--- src/rtl/gnn_pkg.sv ---
// Shared sizes, state encoding and weight word indices for the GNN input loader.
// Optional feature macro: GNN_LOADER_WEIGHT_KEEP_EN (feature-only frames).
package gnn_pkg;

  localparam int DW        = 5;
  localparam int NFEAT     = 16;
  localparam int NWGT      = 24;
  localparam int FRAME_LEN = NFEAT + NWGT;
  localparam int CW        = 6;

  typedef enum logic [1:0] {
    LOAD,
    FIRE,
    WAIT
  } loader_state_t;

  // Frame word index of each named weight
  localparam int W04_IDX = NFEAT + 0;
  localparam int W14_IDX = NFEAT + 1;
  localparam int W24_IDX = NFEAT + 2;
  localparam int W34_IDX = NFEAT + 3;
  localparam int W05_IDX = NFEAT + 4;
  localparam int W15_IDX = NFEAT + 5;
  localparam int W25_IDX = NFEAT + 6;
  localparam int W35_IDX = NFEAT + 7;
  localparam int W06_IDX = NFEAT + 8;
  localparam int W16_IDX = NFEAT + 9;
  localparam int W26_IDX = NFEAT + 10;
  localparam int W36_IDX = NFEAT + 11;
  localparam int W07_IDX = NFEAT + 12;
  localparam int W17_IDX = NFEAT + 13;
  localparam int W27_IDX = NFEAT + 14;
  localparam int W37_IDX = NFEAT + 15;
  localparam int W48_IDX = NFEAT + 16;
  localparam int W58_IDX = NFEAT + 17;
  localparam int W68_IDX = NFEAT + 18;
  localparam int W78_IDX = NFEAT + 19;
  localparam int W49_IDX = NFEAT + 20;
  localparam int W59_IDX = NFEAT + 21;
  localparam int W69_IDX = NFEAT + 22;
  localparam int W79_IDX = NFEAT + 23;

endpackage

--- src/rtl/gnn_done_tracker.sv ---
// Sticky OR of the per-node output-ready flags during WAIT,
// all-seen detect and WAIT-cycle timeout (TIMEOUT=0 disables).
module gnn_done_tracker
  import gnn_pkg::*;
#(
  parameter int TIMEOUT = 64
) (
  input  logic       clk,
  input  logic       rst_n,
  input  logic       clr,
  input  logic       en,
  input  logic [7:0] done_i,
  output logic       all_seen,
  output logic       timeout
);

  localparam int TW = (TIMEOUT > 1) ? $clog2(TIMEOUT) : 1;
  localparam logic [TW-1:0] LAST = TW'(TIMEOUT - 1);

  logic [7:0]    done_seen;
  logic [TW-1:0] wcnt;

  always_ff @(posedge clk) begin
    if (!rst_n || clr) begin
      done_seen <= '0;
      wcnt      <= '0;
    end else if (en) begin
      done_seen <= done_seen | done_i;
      wcnt      <= wcnt + 1'b1;
    end
  end

  assign all_seen = en && ((done_seen | done_i) == 8'hFF);
  assign timeout  = en && (TIMEOUT != 0) && (wcnt == LAST);

endmodule

--- src/rtl/gnn_input_loader.sv ---
// Frame loader: shadow-buffers one frame of words, publishes it with in_ready.
// Optional macro GNN_LOADER_WEIGHT_KEEP_EN enables feature-only frames.
module gnn_input_loader
  import gnn_pkg::*;
#(
  parameter int TIMEOUT = 64
) (
  input  logic                  clk,
  input  logic                  rst_n,
  input  logic                  s_valid,
  output logic                  s_ready,
  input  logic [DW-1:0]         s_data,
  input  logic                  feat_only,
  output logic [NFEAT*DW-1:0]   feat_o,
  output logic [NWGT*DW-1:0]    wgt_o,
  output logic                  in_ready,
  input  logic [7:0]            done_i,
  output logic                  busy,
  output logic                  err
);

  loader_state_t state_q, state_d;

  logic [CW-1:0] cnt;
  logic [DW-1:0] shadow [FRAME_LEN];
  logic          fo;
  logic          acc;
  logic          last;
  logic          all_seen;
  logic          tmo;

`ifdef GNN_LOADER_WEIGHT_KEEP_EN
  logic fo_q;

  always_ff @(posedge clk) begin
    if (!rst_n)
      fo_q <= 1'b0;
    else if (acc && cnt == '0)
      fo_q <= feat_only;
  end

  assign fo = (cnt == '0) ? feat_only : fo_q;
`else
  logic unused_feat_only;

  assign unused_feat_only = feat_only;
  assign fo = 1'b0;
`endif

  assign s_ready  = rst_n && (state_q == LOAD);
  assign acc      = s_valid && s_ready;
  assign last     = cnt == (fo ? CW'(NFEAT - 1) : CW'(FRAME_LEN - 1));
  assign in_ready = state_q == FIRE;
  assign busy     = state_q != LOAD;

  gnn_done_tracker #(
    .TIMEOUT (TIMEOUT)
  ) u_done (
    .clk      (clk),
    .rst_n    (rst_n),
    .clr      (state_q == FIRE),
    .en       (state_q == WAIT),
    .done_i   (done_i),
    .all_seen (all_seen),
    .timeout  (tmo)
  );

  always_comb begin
    state_d = state_q;
    unique case (1'b1)
      state_q == LOAD: if (acc && last) state_d = FIRE;
      state_q == FIRE: state_d = WAIT;
      state_q == WAIT: if (all_seen || tmo) state_d = LOAD;
      default:         state_d = LOAD;
    endcase
  end

  always_ff @(posedge clk) begin
    if (acc)
      shadow[cnt] <= s_data;
  end

  // The last word bypasses the shadow so the publish happens on its own edge
  always_ff @(posedge clk) begin
    if (!rst_n) begin
      state_q <= LOAD;
      cnt     <= '0;
      feat_o  <= '0;
      wgt_o   <= '0;
      err     <= 1'b0;
    end else begin
      state_q <= state_d;
      if (tmo && !all_seen)
        err <= 1'b1;
      if (acc) begin
        cnt <= last ? '0 : cnt + 1'b1;
        if (last) begin
          for (int i = 0; i < NFEAT; i++)
            feat_o[i*DW +: DW] <= (cnt == CW'(i)) ? s_data : shadow[i];
          if (!fo)
            for (int i = 0; i < NWGT; i++)
              wgt_o[i*DW +: DW] <= (cnt == CW'(NFEAT + i)) ? s_data
                                                            : shadow[NFEAT + i];
        end
      end
    end
  end

endmodule
--- config.mk ---
export PLATFORM = asap7
export DESIGN_NAME = gnn_input_loader
export DESIGN_NICKNAME = d
export VERILOG_FILES = /design/src/rtl/gnn_pkg.sv /design/src/rtl/gnn_done_tracker.sv /design/src/rtl/gnn_input_loader.sv
export SDC_FILE = /design/constraint.sdc
export NUM_CORES = 1
export LEC_CHECK = 0
export BUFFER_PORTS_ARGS = -buffer_cell BUFx2_ASAP7_75t_R
export CAP_MARGIN = 5
export CORE_ASPECT_RATIO = 0.7
export CORE_MARGIN = 1
export CORE_UTILIZATION = 45
export CORNER = TC
export DETAILED_ROUTE_END_ITERATION = 8
export PLACE_DENSITY = 0.68
export SYNTH_ARGS = -nofsm -noshare
export SYNTH_HDL_FRONTEND = slang
export SYNTH_SLANG_ARGS = --single-unit
export TNS_END_PERCENT = 10
--- constraint.sdc ---
# times in ps, capacitances in fF
create_clock -name clk -period 550 [get_ports clk]
set_input_delay 55 -clock clk [delete_from_list [all_inputs] [get_ports clk]]
set_output_delay 55 -clock clk [all_outputs]
set_load 3 [all_outputs]
==> impl_metrics.env, run 1 <==
export IMPL_maxCapViolCount=0
export IMPL_cts_buffer_depth=3
export IMPL_tightest_slew_ps=329
export IMPL_cts_tree="built"
export IMPL_drc=0
export IMPL_path_clk_slew_ps=19
export IMPL_ys_seq_area_share_pct=49.7
export IMPL_drive_gt1_share_pct=30.6
export IMPL_ios=221
export IMPL_power_density_nw_per_um2=6190
export IMPL_synth_fp_nets=1928
export IMPL_fillers=2798
export IMPL_io_buffers=219
export IMPL_nNetsFinal=2033
export IMPL_synth_compound_area_share_pct=27.6
export IMPL_fin_crit_ps=489
export IMPL_synth_avg_cell_area_um2=0.128
export IMPL_core_area_um2=542
export IMPL_vias_per_cell=7.73
export IMPL_cp_data_required_time_ps=627
export IMPL_m3WireLength_um=2600
export IMPL_m2_length_um=2470
export IMPL_grt_setup_unrepaired="false"
export IMPL_worst_setup_path_start_kind="flop"
export IMPL_synth_xor_area_share_pct=0.262
export IMPL_initialDrtViolationCount=461
export IMPL_place_hpwl_um=3580
export IMPL_grt_pass1_wl_um=8490
export IMPL_crit_type="flop to flop"
export IMPL_crit_arrival_ps=566
export IMPL_wire_per_inst_um=2.63
export IMPL_skew_ps=10.8
export IMPL_layout_common_cells="DFFHQNx1 (418), INVx1 (417), AO21x1 (344), BUFx2 (230), OA211x2 (201)"
export IMPL_dr_pass1_iters=4
export IMPL_grt_pass1_vias=14700
export IMPL_critPathCaptureType="flop"
export IMPL_dr_wl_m4_um=592
export IMPL_area_growth_pct=7.64
export IMPL_synth_simple_area_share_pct=9.52
export IMPL_dieHeight_um=21.5
export IMPL_status="finished, violations left"
export IMPL_h_tree_depth=1
export IMPL_violations="slew limit"
export IMPL_mostFrequentLayoutCell="DFFHQNx1"
export IMPL_hold_viol_final=0
export IMPL_synth_distinct_cells=29
export IMPL_hold_path_class="input pin to flop"
export IMPL_whs_path_depth=5
export IMPL_synth_warnings=1
export IMPL_dp_cells=2165
export IMPL_clock_latency_ps=94
export IMPL_grt_max_degree=223
export IMPL_globalplace_congestion=0.559
export IMPL_setup_viol=0
export IMPL_synthAdderAreaFrac_pct=0
export IMPL_synth_comb_area_leader="compound AO/OA/AOI/OAI gates"
export IMPL_totalWireLength_um=5820
export IMPL_reg2reg_depth=5
export IMPL_initial_core_util_pct=45.3
export IMPL_track_usage_pct=10.5
export IMPL_die_area_um2=644
export IMPL_fmax_ghz=2.04
export IMPL_grt_overflow=0
export IMPL_dieWidth_um=29.9
export IMPL_cts_buffers=22
export IMPL_drv_slew=21
export IMPL_synthCells=1911
export IMPL_ant_nets=0
export IMPL_layoutNonFillerInstCount=2210
export IMPL_cp_max_fo=222
export IMPL_diodes=0
export IMPL_finalSetupTns_ps=0
export IMPL_power_leakage_uw=0.275
export IMPL_rows=72
export IMPL_via_count=17100
export IMPL_postSynthRegisterBits=418
export IMPL_maxSlewHeadroom_pct=-2.96
export IMPL_fin_crit_sh_pct=89.0
export IMPL_clock_sinks=418
export IMPL_clockRootBuffer="BUFx8"
export IMPL_ir_drop_mv=2.52
export IMPL_synthesis_area_um2=245
## metrics by stage
step	instance area (µm²)	hold WS (ps)	utilization (%)	setup WS [ps]	total power [µW]
6_report	264	15.5	48.7	60.7	1630
3_5_place_dp	255	52.4	47.0	167	1040
5_1_grt	264	11.2	48.7	85.1	1660
3_3_place_gp	255	51.5	47.0	170	1040
4_1_cts	264	9.21	48.7	140	1640
2_1_floorplan	245	50.3	-	276	1030
## flip-flops by register name, summed over array words and instances (netlist names)
name / count
state_q: 2
err: 1
cnt: 6
feat_o: 80
u_done.wcnt: 6
wgt_o: 120
u_done.done_seen: 8
shadow: 195
## area by class of cell
cell class / instances / area [µm²] / area share (%)
clock buffers: 35 / 8.43 / 3.19
clock inverters: 2 / 0.394 / 0.149
inverters: 417 / 18.2 / 6.91
multi-input cells: 920 / 91.6 / 34.7
flip-flops and latches: 418 / 122 / 46.2
well taps: 181 / 5.28 / 2.00
repair buffers: 237 / 18.2 / 6.88
## worst max-delay path, stage by stage, from the launching register on
cell and delay [ps]:
DFFHQNx1 96, NOR2x2 42, AND4x1 42, BUFx24 48, NAND2x1 102, OA21x2 40
## repair_timing
action	4_1_cts	5_1_grt
hold buffers	8	0
setup buffers	0	0
resized for setup	0	0
hold endpoints to repair	8	0
setup endpoints to repair	0	0
## path summary, 6_finish.rpt
path	from	end	slack, ps
max	cnt[0]$_SDFFE_PN0P_	shadow[15][1]$_DFFE_PP_	61
min	done_i[0]	u_done.done_seen[0]$_SDFFE_PP0P_	15
max reg2reg	cnt[0]$_SDFFE_PN0P_	shadow[15][1]$_DFFE_PP_	61
min reg2reg	u_done.done_seen[6]$_SDFFE_PP0P_	u_done.done_seen[6]$_SDFFE_PP0P_	52
## power breakdown
part | internal, µW | total [µW] | switching [µW] | leakage (µW)
Sequential | 932 | 942 | 10.1 | 0.0915
Combinational | 27.6 | 67.6 | 39.9 | 0.170
Clock | 317 | 624 | 308 | 0.0131
## routing by layer
layer / global-route usage, % / vias up / part of all wire, %
M7: 0 / - / 0
M6: 0 / 0 / 0
M5: 1.53 / 0 / 2.7
M4: 2.93 / 183 / 10
M3: 19.9 / 1076 / 45
M2: 26.8 / 9395 / 42
M1: - / 6422 / -
## cells by family (layout without fill, tap and decap cells)
logic type | Yosys count | count (layout)
buffers and inverters | 573 | 691
XOR/XNOR | 4 | 4
AO/OA/AOI/OAI | 680 | 680
AND/OR/NAND/NOR | 236 | 236
flip-flops | 418 | 418
## synth_stat cells, drive strengths merged
master / count / area share [%]
OA211: 201 / 9.6
OR3: 12 / 0.43
AND2: 8 / 0.29
XNOR2: 4 / 0.26
NOR2: 37 / 1.3
OR4: 6 / 0.25
AND5: 9 / 1.1
INV: 417 / 7.4
OR2: 1 / 0.036
NAND2: 82 / 2.9
AO21: 344 / 12
OR5: 4 / 0.19
OAI21: 2 / 0.095
NAND3: 3 / 0.20
BUF: 156 / 5.5
OA21: 120 / 5.0
AOI21: 8 / 0.38
DFFHQN: 418 / 50
AND3: 60 / 2.2
AND4: 14 / 0.58
AO22: 4 / 0.21
AO32: 1 / 0.048
Power figures use the tool's default switching activity.
==> inputs of run 2 (changes only) <==
Settings changed: BUFFER_PORTS_ARGS -buffer_cell BUFx2_ASAP7_75t_R to -buffer_cell BUFx3_ASAP7_75t_R, SLEW_MARGIN from default to 20.
==> impl_metrics.env, run 2 (synthesis gave the netlist of run 1 again) <==
export IMPL_clock_latency_ps=96
export IMPL_cpLargestDelayFamily="simple AND/OR/NAND/NOR gates"
export IMPL_worst_path_buf_inv=1
export IMPL_dp_slack_ps=141
export IMPL_path_clk_slew_ps=18
export IMPL_track_usage_pct=10.5
export IMPL_hold_viol_final=0
export IMPL_ios=221
export IMPL_clock_sinks=418
export IMPL_skew_ps=10.8
export IMPL_drive_gt1_share_pct=30.9
export IMPL_totalWireLength_um=5840
export IMPL_cts_tree="built"
export IMPL_dieHeight_um=21.5
export IMPL_fin_ws_ps=113
export IMPL_place_hpwl_um=3630
export IMPL_ant_nets=0
export IMPL_switching_share_pct=22.4
export IMPL_grt_pass1_wl_um=8510
export IMPL_grt_setup_unrepaired="false"
export IMPL_setup_worst_path_start="cnt[0]$_SDFFE_PN0P_"
export IMPL_drv_slew=0
export IMPL_cpMaxStageDelayCell="DFFHQNx1"
export IMPL_h_tree_depth=1
export IMPL_fin_crit_ps=437
export IMPL_io_buffers=219
export IMPL_fin_crit_sh_pct=79.5
export IMPL_hold_path_class="input pin to flop"
export IMPL_crit_arrival_ps=513
export IMPL_regToRegStartpoint="cnt[0]$_SDFFE_PN0P_"
export IMPL_diodes=0
export IMPL_hp_start="s_valid"
export IMPL_worst_setup_path_start_kind="flop"
export IMPL_via_count=17100
export IMPL_fin_hold_ws_ps=12.3
export IMPL_grt_max_degree=203
export IMPL_cp_data_required_time_ps=625
export IMPL_seq_power_share_pct=57.7
export IMPL_fillers=2740
export IMPL_maxCapViolCount=0
export IMPL_nNetsFinal=2041
export IMPL_fmax_ghz=2.29
export IMPL_regMostFlops="shadow"
export IMPL_tightest_slew_ps=267
export IMPL_clockRootBuffer="BUFx8"
export IMPL_layoutNonFillerInstCount=2220
export IMPL_holdBufCountCts=8
export IMPL_globalplace_congestion=0.567
export IMPL_grt_pass1_vias=14700
export IMPL_rows=72
export IMPL_cts_resized=0
export IMPL_layout_common_cells="DFFHQNx1 (418), INVx1 (417), AO21x1 (344), BUFx3 (226), OA211x2 (201)"
export IMPL_p_int_uw=1270
export IMPL_largest_registers="shadow: 195 flops, wgt_o: 120 flops, feat_o: 80 flops"
export IMPL_die_area_um2=644
export IMPL_power_density_nw_per_um2=6080
export IMPL_cp_max_fo=141
export IMPL_cts_buffers=22
export IMPL_dp_cells=2168
export IMPL_path_cells="NOR2x2 > AND4x1 > BUFx10 > NAND2x1 > OA21x2"
export IMPL_combPwrFrac_pct=4.3
export IMPL_dieWidth_um=29.9
export IMPL_area_growth_pct=9.36
export IMPL_wire_per_inst_um=2.63
export IMPL_vias_per_cell=7.69
export IMPL_clockPowerShare_pct=38.0
export IMPL_power_leakage_uw=0.291
export IMPL_cts_buffer_depth=3
export IMPL_initial_core_util_pct=45.3
export IMPL_finalSetupTns_ps=0
export IMPL_critPathCaptureType="flop"
export IMPL_crit_type="flop to flop"
export IMPL_mostFrequentLayoutCell="DFFHQNx1"
export IMPL_grt_overflow=0
export IMPL_cts_setup_buffers=0
export IMPL_dr_pass1_iters=4
export IMPL_maxSlewHeadroom_pct=16.6
export IMPL_largest_register_ffs=195
export IMPL_p_switching_uw=366
export IMPL_status="finished, final reports clean"
export IMPL_slowest_delay_ps=94
export IMPL_core_area_um2=542
export IMPL_initialDrtViolationCount=509
export IMPL_ir_drop_mv=2.96
export IMPL_drc=0
export IMPL_setup_viol=0
run 2: stage by stage:
step | util, % | power (µW) | instance area [µm²]
6_report | 49.5 | 1630 | 268
5_1_grt | 49.5 | 1660 | 268
4_1_cts | 49.3 | 1640 | 267
3_5_place_dp | 47.6 | 1040 | 258
3_3_place_gp | 47.6 | 1040 | 258
2_1_floorplan | - | 1030 | 245
run 2: cell type report:
| cell class | count | area (µm²) | area share, % |
|---|---|---|---|
| inverters | 417 | 18.2 | 6.80 |
| clock buffers | 31 | 7.87 | 2.94 |
| clock inverters | 8 | 0.933 | 0.348 |
| flip-flops and latches | 418 | 122 | 45.4 |
| repair buffers | 245 | 22.4 | 8.35 |
| multi-input cells | 920 | 91.6 | 34.2 |
| well taps | 181 | 5.28 | 1.97 |
run 2: routing by layer:
| layer | up-vias | wire length (µm) | share of wire, % | GRT usage (%) |
|---|---|---|---|---|
| M3 | 1038 | 2620 | 45 | 19.9 |
| M5 | 0 | 176 | 3.0 | 1.86 |
| M1 | 6440 | - | - | - |
| M6 | 0 | 0 | 0 | 0 |
| M4 | 200 | 627 | 11 | 3.34 |
| M7 | - | 0 | 0 | 0 |
| M2 | 9401 | 2420 | 41 | 26.5 |
run 2: final timing paths:
path                                      endpoint  slack [ps]  cells past startpoint
setup / recovery           shadow[23][1]$_DFFE_PP_         113                      5
hold reg to reg   u_done.done_seen[7]$_SDFFE_PP0P_          52                      1
setup reg to reg           shadow[23][1]$_DFFE_PP_         113                      5
hold / removal                 cnt[1]$_SDFFE_PN0P_          12                      3
run 2: power by group through the flow:
stage / combinational, µW / sequential, µW / clock [µW]
global placement: 66.1 / 976 / 0
finish: 69.4 / 942 / 620
detailed placement: 66.6 / 976 / 0
global route: 73.1 / 941 / 646
floorplan: 59.4 / 974 / 0
CTS: 68.1 / 944 / 623
run 2: worst register-to-register path, delay by kind of cell (launching register included):
kind,cells,stage delay [ps]
AOI/OAI and AO/OA,1,38
buffers and inverters,1,44
DFF,1,94
and+or+nand+nor,3,240
==> inputs of run 3 (changes only) <==
Settings changed: ABC_AREA from default to 1, PLACE_DENSITY 0.68 to 0.7.
Clock period 550 ps to 371 ps, I/O delays scaled along.
==> impl_metrics.env, run 3 <==
export IMPL_status="finished, final reports clean"
export IMPL_finalSetupTns_ps=0
export IMPL_synthCells=2119
export IMPL_area_growth_pct=12.1
export IMPL_fillers=3000
export IMPL_fin_crit_ps=349
export IMPL_maxSlewHeadroom_pct=7.42
export IMPL_total_power_uw=2470
export IMPL_diodes=0
export IMPL_core_area_um2=588
export IMPL_globalplace_congestion=0.559
export IMPL_initial_core_util_pct=45.4
export IMPL_h_tree_depth=1
export IMPL_crit_type="flop to flop"
export IMPL_grt_max_degree=79
export IMPL_path_clk_slew_ps=18
export IMPL_cts_buffers=22
export IMPL_postSynthRegisterBits=418
export IMPL_skew_ps=9.73
export IMPL_yosysTopAreaCellShare_pct=45.6
export IMPL_cp_max_fo=76
export IMPL_cp_data_required_time_ps=453
export IMPL_synth_distinct_cells=27
export IMPL_ys_flop_type="DFFHQNx1"
export IMPL_synth_warnings=1
export IMPL_cts_tree="built"
export IMPL_synthesis_area_um2=267
export IMPL_nNetsFinal=2326
export IMPL_largest_registers="shadow: 195 flops, wgt_o: 120 flops, feat_o: 80 flops"
export IMPL_drc=0
export IMPL_fin_crit_sh_pct=94.0
export IMPL_seq_power_share_pct=55.3
export IMPL_cts_buffer_depth=3
export IMPL_ys_top_cells_by_area="DFFHQNx1 (46%), OAI21x1 (14%), NAND2x1 (9.4%)"
export IMPL_clockRootBuffer="BUFx8"
export IMPL_synthArstFlopShare_pct=0
export IMPL_clock_sinks=418
export IMPL_setup_viol=0
export IMPL_grt_pass1_vias=15900
export IMPL_worst_setup_path_start_kind="flop"
export IMPL_hold_viol_final=0
export IMPL_largest_register_ffs=195
export IMPL_ir_drop_mv=4.55
export IMPL_totalWireLength_um=5810
export IMPL_mostFrequentLayoutCell="DFFHQNx1"
export IMPL_combPwrFrac_pct=4.2
export IMPL_synth_fp_nets=2136
export IMPL_io_buffers=219
export IMPL_via_count=17200
export IMPL_grt_pass1_wl_um=8790
export IMPL_hold_path_class="input pin to flop"
export IMPL_grt_setup_unrepaired="false"
export IMPL_fmax_ghz=2.87
export IMPL_clock_latency_ps=95
export IMPL_drv_slew=0
export IMPL_p_switching_uw=544
export IMPL_clockPowerShare_pct=40.5
export IMPL_rows=75
export IMPL_p_int_uw=1930
export IMPL_drive_gt1_share_pct=22.4
export IMPL_critPathCaptureType="flop"
export IMPL_maxCapViolCount=0
export IMPL_cts_resized=0
export IMPL_die_area_um2=697
export IMPL_regMostFlops="shadow"
export IMPL_power_leakage_uw=0.315
export IMPL_tightest_slew_ps=296
export IMPL_cts_setup_buffers=0
export IMPL_dr_pass1_iters=3
export IMPL_place_hpwl_um=4050
export IMPL_synth_avg_cell_area_um2=0.126
export IMPL_layout_common_cells="DFFHQNx1 (418), INVx1 (412), OAI21x1 (311), NAND2x1 (288), BUFx3 (247)"
export IMPL_dieWidth_um=31.1
export IMPL_power_density_nw_per_um2=8260
export IMPL_ant_nets=0
export IMPL_synth_top_area_cell="DFFHQNx1"
export IMPL_ys_seq_area_share_pct=45.6
export IMPL_synth_common_cells="INVx1 (420), DFFHQNx1 (418), OAI21x1 (311)"
export IMPL_ios=221
export IMPL_switching_share_pct=22.0
export IMPL_vias_per_cell=6.85
export IMPL_wire_per_inst_um=2.31
export IMPL_track_usage_pct=9.93
export IMPL_synth_most_common_cell="INVx1"
export IMPL_fin_hold_ws_ps=9.17
export IMPL_crit_arrival_ps=431
export IMPL_dieHeight_um=22.4
export IMPL_grt_overflow=0
export IMPL_initialDrtViolationCount=254
==> run 3: changes by cell type after synthesis, sizes merged, moves of 11 or more <==
cell	change
OA211	-194
BUF	-33
OA21	-118
INV	+11
AO21	-293
NAND2	+207
OR3	-11
AND3	-39
OAI21	+309
AOI21	+163
NOR2	+78
OR2	+161
AND4	-13
==> run 3: critical path, stage by stage, from the launching register on <==
cell and delay (ps):
DFFHQNx1 71, INVx1 35, NAND2x1 35, NOR2x2 26, NAND2x2 25, BUFx10 39
OR2x2 46, AOI21x1 10
==> run 3: cells by family after synthesis <==
logic type / count (synthesis) / synth area share, %
xor+xnor: 1 / 0.0600
compound gates: 543 / 23.2
flops: 418 / 45.6
buf+inv: 551 / 10.8
simple gates: 606 / 20.3
==> run 3: metrics by stage <==
stage / utilization, % / cells / setup WS [ps] / instance area (µm²)
4_1_cts: 50.7 / 2507 / 38.5 / 298
3_5_place_dp: 48.7 / 2445 / 43.6 / 287
5_1_grt: 50.9 / 2511 / 20.6 / 299
3_3_place_gp: 48.7 / 2445 / 50.3 / 287
2_1_floorplan: - / 2119 / 78.5 / 267
6_report: 50.9 / 2511 / 22.3 / 299
==> run 3: path summary, 6_finish.rpt <==
path	from	end	slack (ps)	depth (start not counted)
setup / recovery	cnt[2]$_SDFFE_PN0P_	wgt_o[83]$_SDFFE_PN0P_	22	7
hold / removal	s_valid	cnt[0]$_SDFFE_PN0P_	9	5
setup reg to reg	cnt[2]$_SDFFE_PN0P_	wgt_o[83]$_SDFFE_PN0P_	22	7
hold reg to reg	err$_SDFFE_PN0P_	err$_SDFFE_PN0P_	54	1
==> run 3: what timing repair did <==
item / in CTS / in global routing
setup endpoints to repair: 0 / 0
hold endpoints to repair: 38 / 0
hold buffers: 24 / 0
==> run 3: metal layers <==
layer / vias to the layer above / routed length (µm) / part of all wire, % / global-route usage (%)
M1: 6786 / - / - / -
M5: 0 / 166 / 2.9 / 1.68
M3: 832 / 2640 / 45 / 18.9
M7: - / 0 / 0 / 0
M4: 182 / 563 / 9.7 / 3.26
M6: 0 / 0 / 0 / 0
M2: 9392 / 2440 / 42 / 24.8
==> run 3: layout make-up <==
cell class / instances / area [µm²] / share of cell area [%]
Sequential cell: 418 / 122 / 40.7
Multi-Input combinational cell: 1150 / 116 / 38.9
Timing Repair Buffer: 289 / 26.9 / 8.99
Inverter: 428 / 19.0 / 6.34
Clock buffer: 35 / 9.52 / 3.18
Tap cell: 188 / 5.48 / 1.83
Clock inverter: 3 / 0.219 / 0.0731
==> run 3: power groups by stage <==
| stage | sequential, µW | combinational, µW | clock, µW |
|---|---|---|---|
| 5_1_grt | 1360 | 109 | 1040 |
| 4_1_cts | 1370 | 99.9 | 1010 |
| 3_5_place_dp | 1420 | 95.2 | 0 |
| 6_report | 1370 | 104 | 1000 |
| 2_1_floorplan | 1410 | 81.8 | 0 |
| 3_3_place_gp | 1420 | 93.9 | 0 |
